**config.mk**
```make
export PLATFORM = ihp-sg13g2
export DESIGN_NAME = alu_req_responder_flat
export DESIGN_NICKNAME = d
export VERILOG_FILES = /design/src/rtl/alu_pkg.sv /design/src/rtl/alu_req_responder_if.sv /design/src/rtl/alu_core.sv /design/src/rtl/alu_req_responder.sv /design/src/flat_wrapper.sv
export SDC_FILE = /design/constraint.sdc
export NUM_CORES = 1
export LEC_CHECK = 0
export BUFFER_PORTS_ARGS = -buffer_cell sg13g2_buf_2
export CORE_UTILIZATION = 25
export CTS_BUF_LIST = sg13g2_buf_16
export CTS_CLUSTER_SIZE = 7
export DETAILED_ROUTE_END_ITERATION = 8
export GPL_ROUTABILITY_DRIVEN = 0
export HOLD_SLACK_MARGIN = 0.06
export PLACE_DENSITY = 0.48
export SETUP_SLACK_MARGIN = 0.3
export SLEW_MARGIN = 10
export SYNTH_ARGS = -nofsm -noshare
export SYNTH_HDL_FRONTEND = slang
export SYNTH_SLANG_ARGS = --single-unit
```
**constraint.sdc**
```tcl
create_clock -name clk -period 2 [get_ports clk]
set_clock_uncertainty 0.15 [all_clocks]
set_input_delay 0 -clock clk [delete_from_list [all_inputs] [get_ports clk]]
set_output_delay 0 -clock clk [all_outputs]
set_load 0.005 [all_outputs]
```
**src/rtl/alu_pkg.sv**
```systemverilog
// Shared types and sizing for the ALU request/response front-end.
// ALU_MUL_EN adds the OP_MUL opcode and the EXEC state used by the sequential multiplier.
package alu_pkg;

  localparam int WIDTH = 16;
  localparam int OP_W  = 4;
  localparam int CNT_W = $clog2(WIDTH);

  typedef enum logic [OP_W-1:0] {
    OP_ADD = 4'd0,
    OP_SUB = 4'd1,
    OP_AND = 4'd2,
    OP_OR  = 4'd3,
    OP_XOR = 4'd4,
    OP_NOT = 4'd5,
    OP_MUL = 4'd6
  } op_e;

  typedef enum logic [1:0] {
    ST_IDLE = 2'd0,
`ifdef ALU_MUL_EN
    ST_EXEC = 2'd2,
`endif
    ST_RESP = 2'd1
  } state_e;

endpackage

```
**src/rtl/alu_req_responder_if.sv**
```systemverilog
// Command/response bundle between an ALU command issuer (master) and the responder (slave).
interface alu_req_responder_if
  import alu_pkg::*;
#(
  parameter int IF_WIDTH = WIDTH,
  parameter int IF_OP_W  = OP_W
);

  logic                req_valid;
  logic                req_ready;
  logic [IF_OP_W-1:0]  req_op;
  logic [IF_WIDTH-1:0] req_a;
  logic [IF_WIDTH-1:0] req_b;
  logic                req_cin;
  logic                req_bin;
  logic                rsp_valid;
  logic                rsp_ready;
  logic [IF_WIDTH-1:0] rsp_result;
  logic                rsp_carry;
  logic                rsp_zero;
  logic                rsp_err;

  modport master (
    output req_valid, req_op, req_a, req_b, req_cin, req_bin, rsp_ready,
    input  req_ready, rsp_valid, rsp_result, rsp_carry, rsp_zero, rsp_err
  );

  modport slave (
    input  req_valid, req_op, req_a, req_b, req_cin, req_bin, rsp_ready,
    output req_ready, rsp_valid, rsp_result, rsp_carry, rsp_zero, rsp_err
  );

endinterface

```
**src/rtl/alu_core.sv**
```systemverilog
// Combinational single-cycle ALU operations with carry/borrow and illegal-opcode flag.
// With ALU_MUL_EN, OP_MUL is legal here but produces no result; the top's multiplier handles it.
module alu_core
  import alu_pkg::*;
(
  input  logic [OP_W-1:0]  op,
  input  logic [WIDTH-1:0] a,
  input  logic [WIDTH-1:0] b,
  input  logic             cin,
  input  logic             bin,
  output logic [WIDTH-1:0] result,
  output logic             carry,
  output logic             err
);

  logic [WIDTH:0] sum;
  logic [WIDTH:0] diff;

  // Extra top bit of the WIDTH+1 arithmetic is the carry-out / borrow-out.
  always_comb begin
    sum    = {1'b0, a} + {1'b0, b} + {{WIDTH{1'b0}}, cin};
    diff   = {1'b0, a} - {1'b0, b} - {{WIDTH{1'b0}}, bin};
    result = '0;
    carry  = 1'b0;
    err    = 1'b0;
    case (op_e'(op))
      OP_ADD: begin
        result = sum[WIDTH-1:0];
        carry  = sum[WIDTH];
      end
      OP_SUB: begin
        result = diff[WIDTH-1:0];
        carry  = diff[WIDTH];
      end
      OP_AND: result = a & b;
      OP_OR:  result = a | b;
      OP_XOR: result = a ^ b;
      OP_NOT: result = ~a;
`ifdef ALU_MUL_EN
      OP_MUL: result = '0;
`endif
      default: err = 1'b1;
    endcase
  end

endmodule

```
**src/rtl/alu_req_responder.sv**
```systemverilog
// Registered valid/ready responder for the 16-bit ALU: one command in flight, result held until taken.
// ALU_MUL_EN enables OP_MUL as a WIDTH-cycle shift-add multiply through the EXEC state.
module alu_req_responder
  import alu_pkg::*;
(
  input logic                clk,
  input logic                rst_n,
  alu_req_responder_if.slave bus
);

  state_e           state;
  state_e           state_next;
  state_e           accept_state;
  logic             req_ready;
  logic             hs;
  logic             is_mul;
  logic             load_single;
  logic [WIDTH-1:0] core_result;
  logic             core_carry;
  logic             core_err;
  logic [WIDTH-1:0] result_q;
  logic             carry_q;
  logic             zero_q;
  logic             err_q;

  alu_core u_core (
    .op     (bus.req_op),
    .a      (bus.req_a),
    .b      (bus.req_b),
    .cin    (bus.req_cin),
    .bin    (bus.req_bin),
    .result (core_result),
    .carry  (core_carry),
    .err    (core_err)
  );

  // Gated by rst_n so nothing is accepted while reset is held.
  assign req_ready = rst_n & ((state == ST_IDLE) | ((state == ST_RESP) & bus.rsp_ready));
  assign hs        = bus.req_valid & req_ready;

`ifdef ALU_MUL_EN
  logic [2*WIDTH-1:0] acc;
  logic [2*WIDTH-1:0] acc_next;
  logic [2*WIDTH-1:0] mcand;
  logic [WIDTH-1:0]   mplier;
  logic [CNT_W-1:0]   cnt;
  logic               mul_done;

  assign is_mul       = (op_e'(bus.req_op) == OP_MUL);
  assign accept_state = is_mul ? ST_EXEC : ST_RESP;
  assign acc_next     = acc + (mplier[0] ? mcand : '0);
  assign mul_done     = (state == ST_EXEC) && (cnt == CNT_W'(WIDTH - 1));

  // One partial product per EXEC cycle; the last one is folded straight into the response.
  always_ff @(posedge clk or negedge rst_n) begin
    if (!rst_n) begin
      acc    <= '0;
      mcand  <= '0;
      mplier <= '0;
      cnt    <= '0;
    end else if (hs && is_mul) begin
      acc    <= '0;
      mcand  <= {{WIDTH{1'b0}}, bus.req_a};
      mplier <= bus.req_b;
      cnt    <= '0;
    end else if (state == ST_EXEC) begin
      acc    <= acc_next;
      mcand  <= mcand << 1;
      mplier <= mplier >> 1;
      cnt    <= cnt + 1'b1;
    end
  end
`else
  assign is_mul       = 1'b0;
  assign accept_state = ST_RESP;
`endif

  assign load_single = hs & ~is_mul;

  always_ff @(posedge clk or negedge rst_n) begin
    if (!rst_n) begin
      state <= ST_IDLE;
    end else begin
      state <= state_next;
    end
  end

  always_comb begin
    state_next = state;
    case (state)
      ST_IDLE: begin
        if (hs) begin
          state_next = accept_state;
        end
      end
      ST_RESP: begin
        if (hs) begin
          state_next = accept_state;
        end else if (bus.rsp_ready) begin
          state_next = ST_IDLE;
        end
      end
`ifdef ALU_MUL_EN
      ST_EXEC: begin
        if (mul_done) begin
          state_next = ST_RESP;
        end
      end
`endif
      default: state_next = ST_IDLE;
    endcase
  end

  // Response registers only load on acceptance, so they hold steady under backpressure.
  always_ff @(posedge clk or negedge rst_n) begin
    if (!rst_n) begin
      result_q <= '0;
      carry_q  <= 1'b0;
      zero_q   <= 1'b0;
      err_q    <= 1'b0;
    end else if (load_single) begin
      result_q <= core_result;
      carry_q  <= core_carry;
      zero_q   <= (core_result == '0);
      err_q    <= core_err;
`ifdef ALU_MUL_EN
    end else if (mul_done) begin
      result_q <= acc_next[WIDTH-1:0];
      carry_q  <= |acc_next[2*WIDTH-1:WIDTH];
      zero_q   <= (acc_next[WIDTH-1:0] == '0);
      err_q    <= 1'b0;
`endif
    end
  end

  assign bus.req_ready  = req_ready;
  assign bus.rsp_valid  = (state == ST_RESP);
  assign bus.rsp_result = result_q;
  assign bus.rsp_carry  = carry_q;
  assign bus.rsp_zero   = zero_q;
  assign bus.rsp_err    = err_q;

endmodule

```
**src/flat_wrapper.sv**
```systemverilog
// flat-port wrapper written by rule: the top's interface ports become plain ports
module alu_req_responder_flat import alu_pkg::*;
  (clk, rst_n, bus_req_valid, bus_req_op, bus_req_a, bus_req_b, bus_req_cin, bus_req_bin, bus_rsp_ready, bus_req_ready, bus_rsp_valid, bus_rsp_result, bus_rsp_carry, bus_rsp_zero, bus_rsp_err);
  alu_req_responder_if bus_i ();
  input logic clk;
  input logic rst_n;
  input wire logic [$bits(bus_i.req_valid)-1:0] bus_req_valid;
  input wire logic [$bits(bus_i.req_op)-1:0] bus_req_op;
  input wire logic [$bits(bus_i.req_a)-1:0] bus_req_a;
  input wire logic [$bits(bus_i.req_b)-1:0] bus_req_b;
  input wire logic [$bits(bus_i.req_cin)-1:0] bus_req_cin;
  input wire logic [$bits(bus_i.req_bin)-1:0] bus_req_bin;
  input wire logic [$bits(bus_i.rsp_ready)-1:0] bus_rsp_ready;
  output wire logic [$bits(bus_i.req_ready)-1:0] bus_req_ready;
  output wire logic [$bits(bus_i.rsp_valid)-1:0] bus_rsp_valid;
  output wire logic [$bits(bus_i.rsp_result)-1:0] bus_rsp_result;
  output wire logic [$bits(bus_i.rsp_carry)-1:0] bus_rsp_carry;
  output wire logic [$bits(bus_i.rsp_zero)-1:0] bus_rsp_zero;
  output wire logic [$bits(bus_i.rsp_err)-1:0] bus_rsp_err;
  assign bus_i.req_valid = bus_req_valid;
  assign bus_i.req_op = bus_req_op;
  assign bus_i.req_a = bus_req_a;
  assign bus_i.req_b = bus_req_b;
  assign bus_i.req_cin = bus_req_cin;
  assign bus_i.req_bin = bus_req_bin;
  assign bus_i.rsp_ready = bus_rsp_ready;
  assign bus_req_ready = bus_i.req_ready;
  assign bus_rsp_valid = bus_i.rsp_valid;
  assign bus_rsp_result = bus_i.rsp_result;
  assign bus_rsp_carry = bus_i.rsp_carry;
  assign bus_rsp_zero = bus_i.rsp_zero;
  assign bus_rsp_err = bus_i.rsp_err;
  alu_req_responder u_core (.clk(clk), .rst_n(rst_n), .bus(bus_i));
endmodule
```
==> metrics.md, run 1 <==
| Metric | Value |
|---|---|
| Achievable Freq | `between 0.5 and 0.6 GHz` |
| DR vias | `5028` |
| Final net count | `around 900` |
| Sequential share of power | `between 30% and 40%` |
| Clock network power share | `25.3%` |
| Detail Route Antenna Nets | `0` |
| Mapped Nets | `647` |
| TritonCTS clock tree | `done` |
| Clk sinks | `20` |
| Logic pwr share | `approximately two fifths` |
| Register area | `980 um^2` |
| R2R Path End | `u_core.bus.rsp_zero` |
| Delay-heaviest family, CP | `simple AND/OR/NAND/NOR gates` |
| Dominant cells by area after synthesis | `dfrbpq_1 (14%), o21ai_1 (9.2%), a221oi_1 (7.3%)` |
| Max-fanout violation count | `0` |
| Total power | `around 0.0019 W` |
| Crit path cell chain | `buf_16 > buf_8 > nand2b_1 > nand4_1 > and4_1 > o21ai_1 > a221oi_1 > buf_2 > o21ai_1 > buf_2 > a221oi_1 > nor3_2 > nand4_1 > buf_2 > nor4_2 > a21o_1` |
| Clk root buf | `buf_16` |
| # setup viols final | `0` |
| Ant. Diodes | `0` |
| CP most frequent cell | `buf_2` |
| CP max stage cell | `nand4_1` |
| Starting Density | `25.4%` |
| Setup_tns | `0 ns` |
| R2R depth | `11` |
| Iter 0 DRT Violations | `roughly 320` |
| Core Util, Final | `between 30% and 40%` |
| Worst Path Required | `1.86 ns` |
| Gr usage total | `6.27%` |
| Tcrit/Tclk final | `97.1%` |
| Final HPWL DP | `16100 um` |
| CP startpoint | `bus_req_a[1]` |
| PwrDens | `approximately 210 nW/um^2` |
| Maximum VDD drop | `roughly 2900 uV` |
| Fin crit period | `1.94 ns` |
| Slew Limit Fails | `0` |
| Clock buffer depth | `2` |
| Switching Share | `28.2%` |
| Vias in the first global route | `4955` |
| Core Rows | `43` |
| Worst hold start | `bus_req_valid` |
| Yosys top cell area share | `14.5%` |
| Syn Area/Cell | `roughly 11 um^2` |
| Vias per cell | `6.01` |
| Area after detailed placement | `between 8000 and 9000 um^2` |
| Layout area overhead | `36.8%` |
| Die Footprint | `39900 um^2` |
| FF-to-FF Start | `u_core.state[0]` |
| Residual DRC count | `0` |
| Post-Syn Area | `between 6000 and 7000 um^2` |
| Synth cell types | `40` |
| WP depth | `16` |
| Detailed-route wire length per cell | `between 20 and 25 um` |
| Pint | `0.00137 W` |
| Ys flop type | `dfrbpq_1` |
| # fillers | `1846` |
| Syn. warnings | `1` |
| Outcome | `completed` |
| Worst skew pair latency | `0.13 ns` |
| H-tree lvl count | `2` |
| IO Count | `63` |
| Clk slew on worst S/H paths | `around 0.020 ns` |
| Commonest cells after routing, fill and taps aside | `buf_1 (171), buf_2 (84), o21ai_1 (69), nor2_1 (54), nand2_1 (54)` |
| Most common cell after layout, fill and taps aside | `buf_1` |
| First-pass GRT wire length | `about 31000 um` |
| Worst Setup EP | `u_core.bus.rsp_zero` |
| Core area | `26700 um^2` |
| DIE HEIGHT | `between 150 and 200 um` |
| Largest net degree at the start of global routing | `9` |
| Critical path buffer and inverter count | `5` |
| Leak Pwr | `1130 nW` |
| Worst-Margin Slew | `about 0.29 ns` |
| Max-slew headroom | `88.5%` |
| Port-buffer cells | `62` |
| Hold/Removal Path Class | `in2reg` |
| P_sw | `0.000538 W` |
| Initial antenna violation count | `0` |
| Seq/Total Area, Yosys | `14.5%` |
| Worst-path maximum fanout | `6` |
| Final instance area | `9280 um^2` |
| Crit Path Class | `in2reg` |
| Final hold violation count | `0` |
| Crit. End Element | `flop` |
| Share of cells above drive strength 1 | `19.5%` |
| Unrepaired setup endpoints after global routing | `true` |
| Tap Cells | `0` |
| Synth Register Bits | `20` |
| Multi-input logic area | `around 5100 um^2` |
| Worst R2R Setup Slack | `0.30 ns` |
| DR pass1 iterations | `4` |
| Cell count after synthesis | `605` |
| Crit path DAT | `1.81 ns` |
| DIE WIDTH | `200 um` |
| Global route overflow | `0` |
| Crit start category | `input pin` |
| Area leader, netlist | `dfrbpq_1` |
| DRT Wirelength | `19700 um` |
| Max Cap Violations | `0` |
| Worst stage delay on the critical path | `between 0.15 and 0.2 ns` |
| TritonCTS buffer count | `5` |
timing repair:
action                                  CTS  global route
endpoints found under the setup margin    8            10
gates resized for setup                  23            68
pin swaps                                24            38
endpoints found under the hold margin     3             0
setup buffers                            26            17
hold buffers                              4             0
worst reg2reg max path: cells and delay by family (launching register included):
family          cells  stage delay, ns
compound gates      3            0.36
buf+inv             1            0.08
flops               1            0.17
simple gates        7            0.82
final cells by class:
type | count | share of cell area (%)
sequential | 20 | 10.6
inverter | 32 | 1.92
clock buffer | 5 | 2.45
timing repair buffer | 284 | 29.7
multi-input combinational | 495 | 55.4
cells in the mapped netlist, types with 8 or more instances:
cell and n:
o21ai_1 69, nor2_1 60, nand2_1 58, a21oi_1 42, a221oi_1 34, buf_1 32
inv_1 32, nor2b_1 27, a22oi_1 25, nand2b_1 24, dfrbpq_1 20, and2_1 18
nor3_1 17, nand3_1 15, xnor2_1 15, a21o_1 13, buf_2 13, or2_1 12
nand4_1 10, mux2_1 9, nor4_1 9, and3_1 8, xor2_1 8
per-stage QoR:
step	hold WS (ns)	cells	worst slack, ns
finish	0.0548	836	0.0571
global route	0.0789	836	-0.0691
CTS	0.0618	819	0.0758
detailed placement	0.0615	784	-0.168
global placement	0.0569	784	-0.149
floorplan	-0.0846	605	0.178
state kept, by name (all words and copies together), names as in the netlist:
name and count:
u_core.bus.rsp_result 16, u_core.bus.rsp_carry 1, u_core.bus.rsp_err 1, u_core.bus.rsp_zero 1
u_core.state 1
routing by layer:
layer	GRT usage [%]	vias up	wire [um]
Metal1	-	2620	-
Metal2	15.7	2302	10600
Metal3	9.86	106	8560
Metal4	0.0668	0	535
Metal5	0	-	0
cell families (layout without fill, tap and decap cells):
logic type | Yosys count | in the layout | synth area share, %
flops | 20 | 20 | 14.5
compound gates | 185 | 185 | 29.0
xor+xnor | 23 | 23 | 4.92
simple gates | 276 | 276 | 36.3
mux | 11 | 11 | 3.00
buf+inv | 90 | 321 | 12.4
power groups by stage:
stage	clock network, W	registers, W	logic (W)
6_report	0.000483	0.000648	0.000777
4_1_cts	0.000489	0.000650	0.000715
5_1_grt	0.000503	0.000654	0.000858
3_5_place_dp	0	0.000652	0.000669
3_3_place_gp	0	0.000652	0.000662
2_1_floorplan	0	0.000647	0.000429
how the worst min path moves through the flow:
stage / end / slack, ns / cells after the start
final: u_core.bus.rsp_carry / 0.05 / 4
after global routing: bus_req_ready / 0.08 / 3
after CTS: u_core.bus.rsp_carry / 0.06 / 4
after detailed placement: u_core.state[0] / 0.06 / 3
after global placement: u_core.state[0] / 0.06 / 3
after floorplan: bus_req_ready / -0.08 / 1
Power figures use the tool's default switching activity.
==> run 2, diff against run 1 <==
Settings changed: CORE_UTILIZATION 25 to 55, PLACE_DENSITY 0.48 to 0.86, SLEW_MARGIN 10 to default.
==> run 2 against run 1 <==
Against the previous run:
- the run now ends with negative setup slack unresolved
- via count is 14% higher
- first-iteration DRC count is 150% higher
- sequential cell count stayed put
- highest routed layer is now Metal5
==> metrics.md, run 2 (synthesized netlist as in run 1, its figures left out) <==
| Metric | Value |
|---|---|
| DIE WIDTH | `146 um` |
| Hold/Removal Path Class | `in2out` |
| Core Rows | `29` |
| Worst-Margin Slew | `0.310 ns` |
| Unrepaired setup endpoints after global routing | `true` |
| Max Cap Violations | `0` |
| Crit path cell chain | `buf_16 > buf_16 > nand2b_1 > nand4_1 > and4_1 > o21ai_1 > a221oi_1 > o21ai_1 > buf_2 > buf_1 > a221oi_1 > nor3_2 > nand4_1 > buf_2 > nor4_2 > a21o_1` |
| Worst Setup Slack post-DPL | `-0.0984 ns` |
| Switching Share | `between 20% and 30%` |
| Gr usage total | `11.9%` |
| Most common cell after layout, fill and taps aside | `buf_1` |
| Core area | `12100 um^2` |
| DR vias | `5733` |
| Final net count | `845` |
| Share of cells above drive strength 1 | `approximately a fifth` |
| Max-slew headroom | `between 80% and 90%` |
| Clock buffer depth | `2` |
| Final instance count without filler cells | `roughly 800` |
| Final HPWL DP | `~15000 um` |
| Clk root buf | `buf_16` |
| Worst Path Required | `1.87 ns` |
| Area after detailed placement | `7650 um^2` |
| Ant. Diodes | `0` |
| CP max stage cell | `nand4_1` |
| Die Footprint | `21300 um^2` |
| Largest net degree at the start of global routing | `9` |
| WL Metal3 | `8240 um` |
| Achievable Freq | `0.480 GHz` |
| Starting Density | `between 50% and 60%` |
| Worst stage delay on the critical path | `0.23 ns` |
| Core Util, Final | `75.1%` |
| Global route overflow | `0` |
| P_sw | `0.000580 W` |
| Crit Path Class | `in2reg` |
| Vias per cell | `7.16` |
| Tcrit/Tclk final | `104%` |
| PwrDens | `214 nW/um^2` |
| DRT Metal2 WL | `between 9000 and 10000 um` |
| Placed cells | `738` |
| Clk slew on worst S/H paths | `~0.020 ns` |
| Critical path buffer and inverter count | `5` |
| Port-buffer cells | `62` |
| Iter 0 DRT Violations | `between 700 and 800` |
| Leak Pwr | `268 nW` |
| Max FFs per register | `16` |
| Outcome | `finished, violations left` |
| Vias in the first global route | `4919` |
| Max-fanout violation count | `0` |
| Worst hold margin | `0.0765 ns` |
| Crit. End Element | `flop` |
| Slew Limit Fails | `0` |
| Detail Route Antenna Nets | `0` |
| Detailed-route wire length per cell | `between 20 and 30 um` |
| IO Count | `63` |
| Metal4 wire len | `4140 um` |
| Pint | `between 0.001 and 0.0015 W` |
| Worst-path maximum fanout | `4` |
| Sequential share of power | `33.3%` |
| Tap Cells | `0` |
| Final WS setup | `-0.0818 ns` |
| Final hold violation count | `0` |
| Initial antenna violation count | `0` |
| Clk sinks | `20` |
| Maximum VDD drop | `4400 uV` |
| H-tree lvl count | `2` |
| Residual DRC count | `0` |
| Delay-heaviest family, CP | `simple AND/OR/NAND/NOR gates` |
| DIE HEIGHT | `approximately 150 um` |
| Crit start category | `input pin` |
| Layout area overhead | `34.0%` |
| Crit path DAT | `1.95 ns` |
| # setup viols final | `5` |
| Uppermost layer routed | `Metal5` |
| Commonest cells after routing, fill and taps aside | `buf_1 (134), buf_2 (80), o21ai_1 (69), nand2_1 (55), nor2_1 (54)` |
| Failing checks | `negative setup slack` |
| Clock network power share | `25.0%` |
| Fin crit period | `2.08 ns` |
| TritonCTS clock tree | `done` |
| TritonCTS buffer count | `5` |
| DR pass1 iterations | `5` |
| Logic pwr share | `41.7%` |
| Worst skew pair latency | `0.13 ns` |
| Final instance area | `9090 um^2` |
| DRT Wirelength | `21900 um` |
| First-pass GRT wire length | `30500 um` |
[run 2: power groups by stage]
| stage | Combinational (W) | Sequential (W) | Clock, W |
|---|---|---|---|
| after global routing | 0.000867 | 0.000653 | 0.000505 |
| final | 0.000811 | 0.000647 | 0.000487 |
| after CTS | 0.000692 | 0.000648 | 0.000493 |
| after floorplan | 0.000429 | 0.000647 | 0 |
| after detailed placement | 0.000633 | 0.000651 | 0 |
| after global placement | 0.000606 | 0.000648 | 0 |
[run 2: worst paths after layout]
kind                                     startpoint                         to  slack [ns]  depth (start not counted)
max reg2reg                         u_core.state[0]        u_core.bus.rsp_zero        0.21                         11
max in group asynchronous                     rst_n  u_core.bus.rsp_result[14]        1.28                          2
min in group asynchronous                     rst_n   u_core.bus.rsp_result[5]        0.13                          2
min reg2reg                u_core.bus.rsp_result[1]   u_core.bus.rsp_result[1]        0.13                          2
min                                           rst_n              bus_req_ready        0.08                          3
max                                    bus_req_a[0]        u_core.bus.rsp_zero       -0.08                         16
[run 2: repair_timing]
action                                  CTS  global route
endpoints found under the setup margin    6            11
pin swaps                                31            63
endpoints found under the hold margin     9             0
resized for setup                        41            61
hold buffers                              7             0
setup buffers                            26            25
[run 2: stage by stage]
step / TNS (ns) / power (W)
2_1_floorplan: 0 / 0.00108
3_3_place_gp: -0.0286 / 0.00125
3_5_place_dp: -0.171 / 0.00128
4_1_cts: 0 / 0.00183
5_1_grt: -0.401 / 0.00202
6_report: -0.260 / 0.00194
[run 2: per-layer routing]
layer	vias up	track usage (%)
Metal1	2540	-
Metal4	27	1.75
Metal5	-	0
Metal2	2514	31.9
Metal3	652	16.1
[run 2: tightest hold or removal path, delay by kind of cell]
kind	cells	cell delay, ns
buffers and inverters	2	0.15
and+or+nand+nor	1	0.08
[run 2: cell type report]
cell class	instances	area, um^2
repair buffers	249	2570
clock buffers	5	227
fillers	532	3020
flip-flops and latches	20	980
multi-input cells	495	5130
inverters	32	176
==> run 3, diff against run 2 <==
Settings changed: CORE_UTILIZATION 55 to 56, CTS_BUF_LIST sg13g2_buf_16 to sg13g2_buf_8, PLACE_DENSITY 0.86 to 0.87.
==> run 3 against run 2 <==
Against the previous run:
- the flow still finishes with violations (negative setup slack)
- sequential cell count unchanged
- critical path depth up 7
- register-to-register slack worse by 0.19 ns
- via count decreased by 5.0%
- non-clock buffer count fell by 10
- highest routed layer unchanged
- die area shrank 1.4%
- setup slack lost 0.019 ns
- power shrank 13%
- cell count fell by 1.2%
- count of clock-buffer cells in the layout did not move
- sequential power about the same
==> metrics.md, run 3 (synthesized netlist as in run 1, its figures left out) <==
| Metric | Value |
|---|---|
| Outcome | `finished, violations left` |
| Failing checks | `negative setup slack` |
| DRT Metal2 WL | `8990 um` |
| Max Cap Violations | `0` |
| Detailed-route wire length per cell | `24.8 um` |
| Unrepaired setup endpoints after global routing | `true` |
| PwrDens | `194 nW/um^2` |
| Final instance area | `8730 um^2` |
| Tap Cells | `0` |
| Die Footprint | `21000 um^2` |
| First-pass GRT wire length | `30100 um` |
| Final instance count without filler cells | `791` |
| Placed cells | `about 730` |
| DR vias | `5445` |
| Gr usage total | `11.7%` |
| Worst-path maximum fanout | `5` |
| Fin crit period | `2.10 ns` |
| Max-slew headroom | `between 80 and 90%` |
| Vias in the first global route | `4917` |
| WL Metal3 | `approximately 8000 um` |
| Max FFs per register | `16` |
| Tcrit/Tclk final | `105%` |
| Global route overflow | `0` |
| Share of cells above drive strength 1 | `19.0%` |
| Iter 0 DRT Violations | `just over 700` |
| Worst skew pair latency | `about 0.14 ns` |
| Final net count | `835` |
| Leak Pwr | `247 nW` |
| DR pass1 iterations | `5` |
| Maximum VDD drop | `between 10000 and 15000 uV` |
| Worst-Margin Slew | `0.284 ns` |
| Metal4 wire len | `2600 um` |
| Clock buffer depth | `2` |
| Worst Path Required | `1.87 ns` |
| Port-buffer cells | `62` |
| Final WS setup | `-0.101 ns` |
| Largest net degree at the start of global routing | `9` |
| Layout area overhead | `28.7%` |
| IO Count | `between 60 and 70` |
| Vias per cell | `6.88` |
| Crit start category | `input pin` |
| Commonest cells after routing, fill and taps aside | `buf_1 (123), buf_2 (87), o21ai_1 (69), nor2_1 (57), nand2_1 (54)` |
| # fillers | `roughly 530` |
| Slew Limit Fails | `0` |
| Core area | `11600 um^2` |
| DIE WIDTH | `between 100 and 150 um` |
| Clk sinks | `20` |
| Most common cell after layout, fill and taps aside | `buf_1` |
| Clk root buf | `buf_8` |
| Clk slew on worst S/H paths | `approximately 0.030 ns` |
| Initial antenna violation count | `0` |
| H-tree lvl count | `2` |
| Max-fanout violation count | `0` |
| TritonCTS buffer count | `5` |
| TritonCTS clock tree | `done` |
| Detail Route Antenna Nets | `0` |
| Starting Density | `between 50% and 60%` |
| Final hold violation count | `0` |
| Ant. Diodes | `0` |
| Crit Path Class | `in2reg` |
| # setup viols final | `3` |
| DRT Wirelength | `around 20000 um` |
| Residual DRC count | `0` |
| Final HPWL DP | `13800 um` |
| Hold/Removal Path Class | `in2reg` |
| Crit. End Element | `flop` |
| Crit path DAT | `1.97 ns` |
| Area after detailed placement | `7620 um^2` |
| Core Rows | `28` |
| Achievable Freq | `0.476 GHz` |
| DIE HEIGHT | `145 um` |
run 3: path summary, 6_finish.rpt:
check	startpoint	endpoint	slack (ns)	depth (start not counted)
min in group asynchronous	rst_n	u_core.bus.rsp_result[1]	0.15	2
max in group asynchronous	rst_n	u_core.bus.rsp_result[10]	1.26	3
max	bus_req_a[1]	u_core.bus.rsp_result[4]	-0.10	23
max reg2reg	u_core.state[0]	u_core.bus.rsp_result[4]	0.02	21
min	bus_req_op[3]	u_core.bus.rsp_err	0.1	4
min reg2reg	u_core.bus.rsp_result[0]	u_core.bus.rsp_result[0]	0.14	2
run 3: layout make-up:
cell class                      instances  area, um^2  area share (%)
Sequential cell                        20         980            11.2
Multi-Input combinational cell        495        5080            58.2
Inverter                               32         174            2.00
Timing Repair Buffer                  239        2370            27.2
Clock buffer                            5         118            1.35
run 3: stage by stage:
step	TNS [ns]	power (W)	worst slack, ns	hold WS, ns	utilization, %
finish	-0.165	0.00170	-0.101	0.0997	75.3
global placement	-0.271	0.00125	-0.0950	0.0499	65.8
CTS	0	0.00162	0.108	0.0764	72.1
floorplan	0	0.00108	0.178	-0.0846	-
global route	-0.758	0.00179	-0.227	0.115	75.3
detailed placement	-0.498	0.00128	-0.164	0.0655	65.8
run 3: critical path: stages:
cell	delay, ns
buf_16	0.05
buf_16	0.06
nand2b_2	0.08
buf_1	0.08
nand4_1	0.17
o21ai_1	0.15
xnor2_1	0.11
a221oi_1	0.23
buf_1	0.12
buf_1	0.06
buf_1	0.06
buf_1	0.07
buf_1	0.07
buf_2	0.07
buf_2	0.07
buf_2	0.07
buf_2	0.07
buf_2	0.07
buf_2	0.08
buf_2	0.07
buf_2	0.06
buf_2	0.07
a21oi_2	0.02
run 3: what timing repair did:
action | 4_1_cts | 5_1_grt
gates resized for setup | 31 | 44
setup buffers | 28 | 17
hold endpoints to repair | 9 | 0
hold buffers | 8 | 0
pin swaps | 34 | 24
endpoints found under the setup margin | 8 | 14
run 3: per-layer routing:
metal   GRT usage, %  vias up  part of all wire, %
Metal5             0        -                 0.17
Metal4          1.51        5                   13
Metal3          16.3      458                   41
Metal2          31.0     2463                   46
Metal1             -     2519                    -
run 3: report_power, final:
part / internal (W) / total [W] / switching (W)
clock: 0.000184 / 0.000281 / 0.0000971
combinational: 0.000356 / 0.000768 / 0.000412
sequential: 0.000624 / 0.000648 / 0.0000233
